===== config.mk =====
export PLATFORM = asap7
export DESIGN_NAME = uart_tx_arbiter_flat
export DESIGN_NICKNAME = d
export VERILOG_FILES = /design/src/rtl/uart_tx_arbiter_pkg.sv /design/src/rtl/uart_tx_arbiter_if.sv /design/src/rtl/uart_tx_hold_slot.sv /design/src/rtl/uart_tx_arbiter.sv /design/src/flat_wrapper.sv
export SDC_FILE = /design/constraint.sdc
export NUM_CORES = 1
export LEC_CHECK = 0
export BUFFER_PORTS_ARGS = -buffer_cell BUFx2_ASAP7_75t_R
export CAP_MARGIN = 5
export CELL_PAD_IN_SITES_DETAIL_PLACEMENT = 1
export CELL_PAD_IN_SITES_GLOBAL_PLACEMENT = 2
export CORE_ASPECT_RATIO = 0.8
export CORE_MARGIN = 1
export CORE_UTILIZATION = 35
export CORNER = BC
export DETAILED_ROUTE_END_ITERATION = 8
export PLACE_DENSITY_LB_ADDON = 0.1
export SYNTH_ARGS = -nofsm -noshare
export SYNTH_HDL_FRONTEND = slang
export SYNTH_HIERARCHICAL = 1
export SYNTH_MINIMUM_KEEP_SIZE = 0
export SYNTH_SLANG_ARGS = --single-unit

===== constraint.sdc =====
# times in ps, capacitances in fF
create_clock -name clk -period 220 [get_ports clk]
set_input_delay 11 -clock clk [delete_from_list [all_inputs] [get_ports clk]]
set_output_delay 11 -clock clk [all_outputs]
set_load 0.5 [all_outputs]

===== src/rtl/uart_tx_arbiter_pkg.sv =====
// Shared types and constants for the two-requester UART TX arbiter.
package uart_tx_arbiter_pkg;

  localparam int DEF_DATA_WIDTH = 8;
  localparam int NUM_REQ        = 2;

  localparam logic REQ_CPU = 1'b0;
  localparam logic REQ_DBG = 1'b1;

  typedef enum logic [1:0] {
    ST_IDLE      = 2'd0,
    ST_START     = 2'd1,
    ST_WAIT_BUSY = 2'd2,
    ST_WAIT_DONE = 2'd3
  } state_e;

  // Round-robin pick: a lone requester always wins, a tie goes to whoever
  // was not granted last.
  function automatic logic rr_pick(input logic [NUM_REQ-1:0] vld, input logic last);
    if (vld == 2'b11) return ~last;
    return vld[1] ? REQ_DBG : REQ_CPU;
  endfunction

endpackage


===== src/rtl/uart_tx_arbiter_if.sv =====
// Requester handshakes plus the transmitter-side start/busy bus.
interface uart_tx_arbiter_if #(
  parameter int DATA_WIDTH = 8
);
  logic [DATA_WIDTH-1:0] data0;
  logic                  valid0;
  logic                  ready0;
  logic [DATA_WIDTH-1:0] data1;
  logic                  valid1;
  logic                  ready1;
  logic [DATA_WIDTH-1:0] tx_data;
  logic                  tx_start;
  logic                  tx_busy;
  logic                  grant_id;
  logic                  active;
  logic                  tx_err;

  // Arbiter side
  modport slave (
    input  data0, valid0, data1, valid1, tx_busy,
    output ready0, ready1, tx_data, tx_start, grant_id, active, tx_err
  );

  // Requesters + transmitter side
  modport master (
    output data0, valid0, data1, valid1, tx_busy,
    input  ready0, ready1, tx_data, tx_start, grant_id, active, tx_err
  );
endinterface


===== src/rtl/uart_tx_hold_slot.sv =====
// Single-entry valid/ready holding register. ready is the registered
// inverse of the occupancy flag, so there is no combinational bypass.
module uart_tx_hold_slot #(
  parameter int DATA_WIDTH = 8
) (
  input  logic                  clk,
  input  logic                  rst,
  input  logic [DATA_WIDTH-1:0] in_data,
  input  logic                  in_valid,
  output logic                  ready,
  input  logic                  consume,
  output logic                  hold_valid,
  output logic [DATA_WIDTH-1:0] hold_data
);

  logic                  vld_q, vld_d;
  logic [DATA_WIDTH-1:0] data_q, data_d;

  // Capture when empty, release when the arbiter takes the byte.
  always_comb begin
    vld_d  = vld_q;
    data_d = data_q;
    if (consume) begin
      vld_d = 1'b0;
    end else if (in_valid && !vld_q) begin
      vld_d  = 1'b1;
      data_d = in_data;
    end
  end

  // Occupancy and byte registers.
  always_ff @(posedge clk) begin
    if (rst) begin
      vld_q  <= 1'b0;
      data_q <= '0;
    end else begin
      vld_q  <= vld_d;
      data_q <= data_d;
    end
  end

  assign ready      = ~vld_q;
  assign hold_valid = vld_q;
  assign hold_data  = data_q;

endmodule


===== src/rtl/uart_tx_arbiter.sv =====
// Round-robin arbiter that sequences one UART transmitter through
// start / wait-for-busy / wait-for-done for two byte producers.
module uart_tx_arbiter
  import uart_tx_arbiter_pkg::*;
#(
  parameter int DATA_WIDTH   = DEF_DATA_WIDTH,
  parameter int BUSY_TIMEOUT = 4
) (
  input  logic              clk,
  input  logic              rst,
  uart_tx_arbiter_if.slave  bus
);

  localparam int CNT_W = $clog2(BUSY_TIMEOUT + 1);
  localparam logic [CNT_W-1:0] CNT_LAST = CNT_W'(BUSY_TIMEOUT - 1);

  logic [NUM_REQ-1:0][DATA_WIDTH-1:0] in_data, hold_data;
  logic [NUM_REQ-1:0]                 in_valid, ready, hold_vld, consume;

  assign in_data[0]  = bus.data0;
  assign in_data[1]  = bus.data1;
  assign in_valid[0] = bus.valid0;
  assign in_valid[1] = bus.valid1;
  assign bus.ready0  = ready[0];
  assign bus.ready1  = ready[1];

  for (genvar i = 0; i < NUM_REQ; i++) begin : g_slot
    uart_tx_hold_slot #(.DATA_WIDTH(DATA_WIDTH)) u_slot (
      .clk        (clk),
      .rst        (rst),
      .in_data    (in_data[i]),
      .in_valid   (in_valid[i]),
      .ready      (ready[i]),
      .consume    (consume[i]),
      .hold_valid (hold_vld[i]),
      .hold_data  (hold_data[i])
    );
  end

  state_e                state_q, state_d;
  logic [CNT_W-1:0]      cnt_q, cnt_d;
  logic [DATA_WIDTH-1:0] tx_data_q, tx_data_d;
  logic                  grant_q, grant_d;
  logic                  last_q, last_d;
  logic                  sel;
  logic                  tx_err_c;

  // Next-state: grant from IDLE, pulse in START, bounded wait for busy.
  always_comb begin
    state_d   = state_q;
    cnt_d     = cnt_q;
    tx_data_d = tx_data_q;
    grant_d   = grant_q;
    last_d    = last_q;
    consume   = '0;
    sel       = REQ_CPU;
    tx_err_c  = 1'b0;
    unique case (state_q)
      ST_IDLE: begin
        if (|hold_vld) begin
          sel          = rr_pick(hold_vld, last_q);
          consume[sel] = 1'b1;
          tx_data_d    = hold_data[sel];
          grant_d      = sel;
          last_d       = sel;
          state_d      = ST_START;
        end
      end
      ST_START: begin
        cnt_d   = '0;
        state_d = ST_WAIT_BUSY;
      end
      ST_WAIT_BUSY: begin
        if (bus.tx_busy) begin
          state_d = ST_WAIT_DONE;
        end else if (cnt_q == CNT_LAST) begin
          // Transmitter never picked the byte up: drop it, no retry.
          tx_err_c = 1'b1;
          state_d  = ST_IDLE;
        end else begin
          cnt_d = cnt_q + CNT_W'(1);
        end
      end
      ST_WAIT_DONE: begin
        if (!bus.tx_busy) state_d = ST_IDLE;
      end
      default: state_d = ST_IDLE;
    endcase
  end

  // FSM and grant registers.
  always_ff @(posedge clk) begin
    if (rst) begin
      state_q   <= ST_IDLE;
      cnt_q     <= '0;
      tx_data_q <= '0;
      grant_q   <= REQ_CPU;
      last_q    <= REQ_DBG;
    end else begin
      state_q   <= state_d;
      cnt_q     <= cnt_d;
      tx_data_q <= tx_data_d;
      grant_q   <= grant_d;
      last_q    <= last_d;
    end
  end

  // Pulses are masked by rst so a reset kills them in the same cycle.
  assign bus.tx_start = (state_q == ST_START) && !rst;
  assign bus.tx_err   = tx_err_c && !rst;
  assign bus.tx_data  = tx_data_q;
  assign bus.grant_id = grant_q;
  assign bus.active   = (state_q != ST_IDLE);

endmodule


===== src/flat_wrapper.sv =====
// flat-port wrapper written by rule: the top's interface ports become plain ports
module uart_tx_arbiter_flat import uart_tx_arbiter_pkg::*;
#(
  parameter int DATA_WIDTH   = DEF_DATA_WIDTH,
  parameter int BUSY_TIMEOUT = 4
)
  (clk, rst, bus_data0, bus_valid0, bus_data1, bus_valid1, bus_tx_busy, bus_ready0, bus_ready1, bus_tx_data, bus_tx_start, bus_grant_id, bus_active, bus_tx_err);
  uart_tx_arbiter_if #(.DATA_WIDTH(DATA_WIDTH)) bus_i ();
  input  logic clk;
  input  logic rst;
  input wire logic [$bits(bus_i.data0)-1:0] bus_data0;
  input wire logic [$bits(bus_i.valid0)-1:0] bus_valid0;
  input wire logic [$bits(bus_i.data1)-1:0] bus_data1;
  input wire logic [$bits(bus_i.valid1)-1:0] bus_valid1;
  input wire logic [$bits(bus_i.tx_busy)-1:0] bus_tx_busy;
  output wire logic [$bits(bus_i.ready0)-1:0] bus_ready0;
  output wire logic [$bits(bus_i.ready1)-1:0] bus_ready1;
  output wire logic [$bits(bus_i.tx_data)-1:0] bus_tx_data;
  output wire logic [$bits(bus_i.tx_start)-1:0] bus_tx_start;
  output wire logic [$bits(bus_i.grant_id)-1:0] bus_grant_id;
  output wire logic [$bits(bus_i.active)-1:0] bus_active;
  output wire logic [$bits(bus_i.tx_err)-1:0] bus_tx_err;
  assign bus_i.data0 = bus_data0;
  assign bus_i.valid0 = bus_valid0;
  assign bus_i.data1 = bus_data1;
  assign bus_i.valid1 = bus_valid1;
  assign bus_i.tx_busy = bus_tx_busy;
  assign bus_ready0 = bus_i.ready0;
  assign bus_ready1 = bus_i.ready1;
  assign bus_tx_data = bus_i.tx_data;
  assign bus_tx_start = bus_i.tx_start;
  assign bus_grant_id = bus_i.grant_id;
  assign bus_active = bus_i.active;
  assign bus_tx_err = bus_i.tx_err;
  uart_tx_arbiter #(.DATA_WIDTH(DATA_WIDTH), .BUSY_TIMEOUT(BUSY_TIMEOUT)) u_core (.clk(clk), .rst(rst), .bus(bus_i));
endmodule

==> out/metrics.yaml <==
status: "complete, no violations"
dieArea_um2: 105
detail-route-antenna-nets: 0
final_nets: 265
io_buffers: 34
timing.final.max_slew_violations: 0
seqPwrFrac_pct: 46.5
p_int_w: 0.000415
ys.warnings.count: 35
crit_top_cell: "INVx1"
p_clk_share_pct: 27.7
postCtsSetupBuffers: 0
synthXorXnorAreaFrac_pct: 0
die_w_um: 11.2
grt_pass1_vias: 1920
worst-setup-path-type: "reg -> reg"
switching_share_pct: 29.6
fin_crit_ps: 193
totalWireLength_um: 509
crit_path_cell_trace: "INVx3 -> INVx1 -> OA211x2 -> INVx1 -> AND5x1 -> AO21x2"
cpMaxStageDelayCell: "DFFHQNx1"
cts_tree: "built"
drt_iter0_drc: 75
cp.arrival_ps: 224
p_leak_nw: 17.8
path_clk_slew_ps: 25
powerDensity_nw_per_um2: 19900
cp-end-kind: "register"
synth_comb_area_leader: "simple AND/OR/NAND/NOR gates"
ios: 35
maxCapViolCount: 0
row_count: 27
coreArea_um2: 66.9
fmax_mhz: 5190
grt.overflow.total: 0
synth-compound-area-share_pct: 21.7
wl_per_cell_um: 1.70
cts_buffer_depth: 2
crit_path_max_fanout: 10
worst_slew_pin_slew_ps: 88.4
min_path_type: "in -> reg"
gp_congestion: 0.542
final_area_um2: 29.5
drc: 0
cts_resized: 0
num_vias: 1791
syn_inst: 188
drive_above_1_share_pct: 45.7
ir_drop_mv: 3.87
synthAdderAreaFrac_pct: 0
slowest_delay_ps: 46
postCtsHoldBufs: 19
grt_pass1_wl_um: 849
worst_clock_skew_ps: 3.62
start_util_pct: 35.6
hold_violations: 0
dp_hpwl_um: 382
ys_seq_area_share_pct: 40.4
netlist_area_um2: 23.8
ys_seq_elements: 33
fin_ws_ps: 27.5
synth.avg_cell_area_um2: 0.127
synth_cell_type_count: 27
worst_setup_path_start_kind: "register"
area_growth_pct: 23.9
period_share_pct: 87.5
power_switching_w: 0.000174
cp_data_required_time_ps: 251
dpl_worst_slack_ps: 24.9
cts_buffers: 5
drt_first_pass_iters: 3
synth-simple-area-share_pct: 24.9
syn_nets: 209
slew_headroom_pct: 72.4
clock-sinks: 33
vias_per_cell: 5.99
clock-root-buffer: "BUFx2"
setup_viol: 0
fillers: 455
grt.total_usage_pct: 6.39
rsz0062_at_grt: "no"
grt_max_degree: 15
fin_setup_tns_ps: 0
htree_num_levels: 2
clk_latency_ps: 38
power_frac_comb_pct: 25.8
antenna_cells: 0
placed_area_um2: 27.3
die_h_um: 9.38
logic make-up after synthesis:
family / count (synthesis)
AND/OR/NAND/NOR: 57
buffers and inverters: 52
AO/OA/AOI/OAI: 46
flip-flops: 33
Yosys cell counts, drive strengths merged:
cell     n  area, um^2
OR5      1       0.117
OAI21    2       0.233
AND5    16        1.87
AOI22    1       0.146
OA21     5       0.510
AND2     8        1.11
DFFHQN  33        9.62
AO221    6       0.875
AND3     3       0.262
AOI21    2       0.233
NOR2    24        2.10
INV     43        2.08
BUF      9        1.01
AOI211   1       0.175
OA211    8       0.933
OR3      4       0.379
AO21    21        2.07
NAND2    1      0.0875
routing by layer:
layer / track usage (%) / wire, um / vias up
M7: 0 / 0 / -
M6: 0 / 0 / 0
M5: 2.65 / 25 / 0
M4: 2.45 / 27 / 32
M3: 12.3 / 243 / 55
M2: 13.8 / 212 / 955
M1: - / - / 749
cell type report:
type / instances / area, um^2 / area share [%]
clock buffer: 8 / 0.831 / 2.82
multi-input combinational: 103 / 11.1 / 37.6
timing repair buffer: 58 / 4.30 / 14.6
inverter: 43 / 2.08 / 7.07
sequential: 33 / 9.62 / 32.6
tap: 54 / 1.57 / 5.34
critical path, delay by kind of cell (launching register included):
family / cells / cell delay, ps
AND/OR/NAND/NOR: 1 / 34
AO/OA/AOI/OAI: 2 / 50
buffers and inverters: 3 / 54
flip-flops: 1 / 46
per-stage QoR:
| step | power, W | instances | hold WS [ps] | utilization (%) |
|---|---|---|---|---|
| finish | 0.000588 | 299 | 2.56 | 44.1 |
| global route | 0.000607 | 299 | 1.34 | 44.1 |
| CTS | 0.000592 | 299 | 2.30 | 44.1 |
| detailed placement | 0.000427 | 272 | 33.9 | 40.8 |
| global placement | 0.000425 | 272 | 33.3 | 40.8 |
| floorplan | 0.000398 | 188 | 17.4 | - |
power groups by stage:
stage	sequential, W	clock [W]	combinational, W
after global routing	0.000275	0.000172	0.000159
after global placement	0.000283	0	0.000142
after floorplan	0.000285	0	0.000113
final	0.000274	0.000163	0.000152
after detailed placement	0.000283	0	0.000144
after CTS	0.000274	0.000165	0.000153
registers in the layout, indices dropped and copies added (netlist names):
name                             flops
u_core/state_q                       2
u_core/g_slot.u_slot/hold_valid      2
u_core/last_q                        1
u_core/bus.grant_id                  1
u_core/g_slot.u_slot/hold_data      16
u_core/cnt_q                         3
u_core/bus.tx_data                   8
cell usage in the layout (no fill, tap or decap), types with 4 or more instances in the layout:
master / netlist / final
BUFx2: 3 / 58
INVx1: 36 / 36
DFFHQNx1: 33 / 33
NOR2x1: 24 / 24
AND5x1: 16 / 16
AO21x2: 16 / 16
OA211x2: 8 / 8
AND2x4: 7 / 7
AO221x1: 6 / 6
BUFx3: 1 / 5
AO21x1: 5 / 5
OA21x2: 5 / 5
INVx3: 4 / 4
path summary, 6_finish.rpt:
kind | startpoint | slack [ps] | endpoint | cells past startpoint
max reg2reg | u_core/g_slot[0].u_slot/hold_valid | 27 | u_core/g_slot[1].u_slot/hold_data[6] | 6
max | u_core/g_slot[0].u_slot/hold_valid | 27 | u_core/g_slot[1].u_slot/hold_data[6] | 6
min reg2reg | u_core/g_slot[0].u_slot/hold_data[0] | 53 | u_core/g_slot[0].u_slot/hold_data[0] | 2
min | bus_tx_busy | 3 | u_core/state_q[0] | 4
Power figures use the tool's default switching activity.
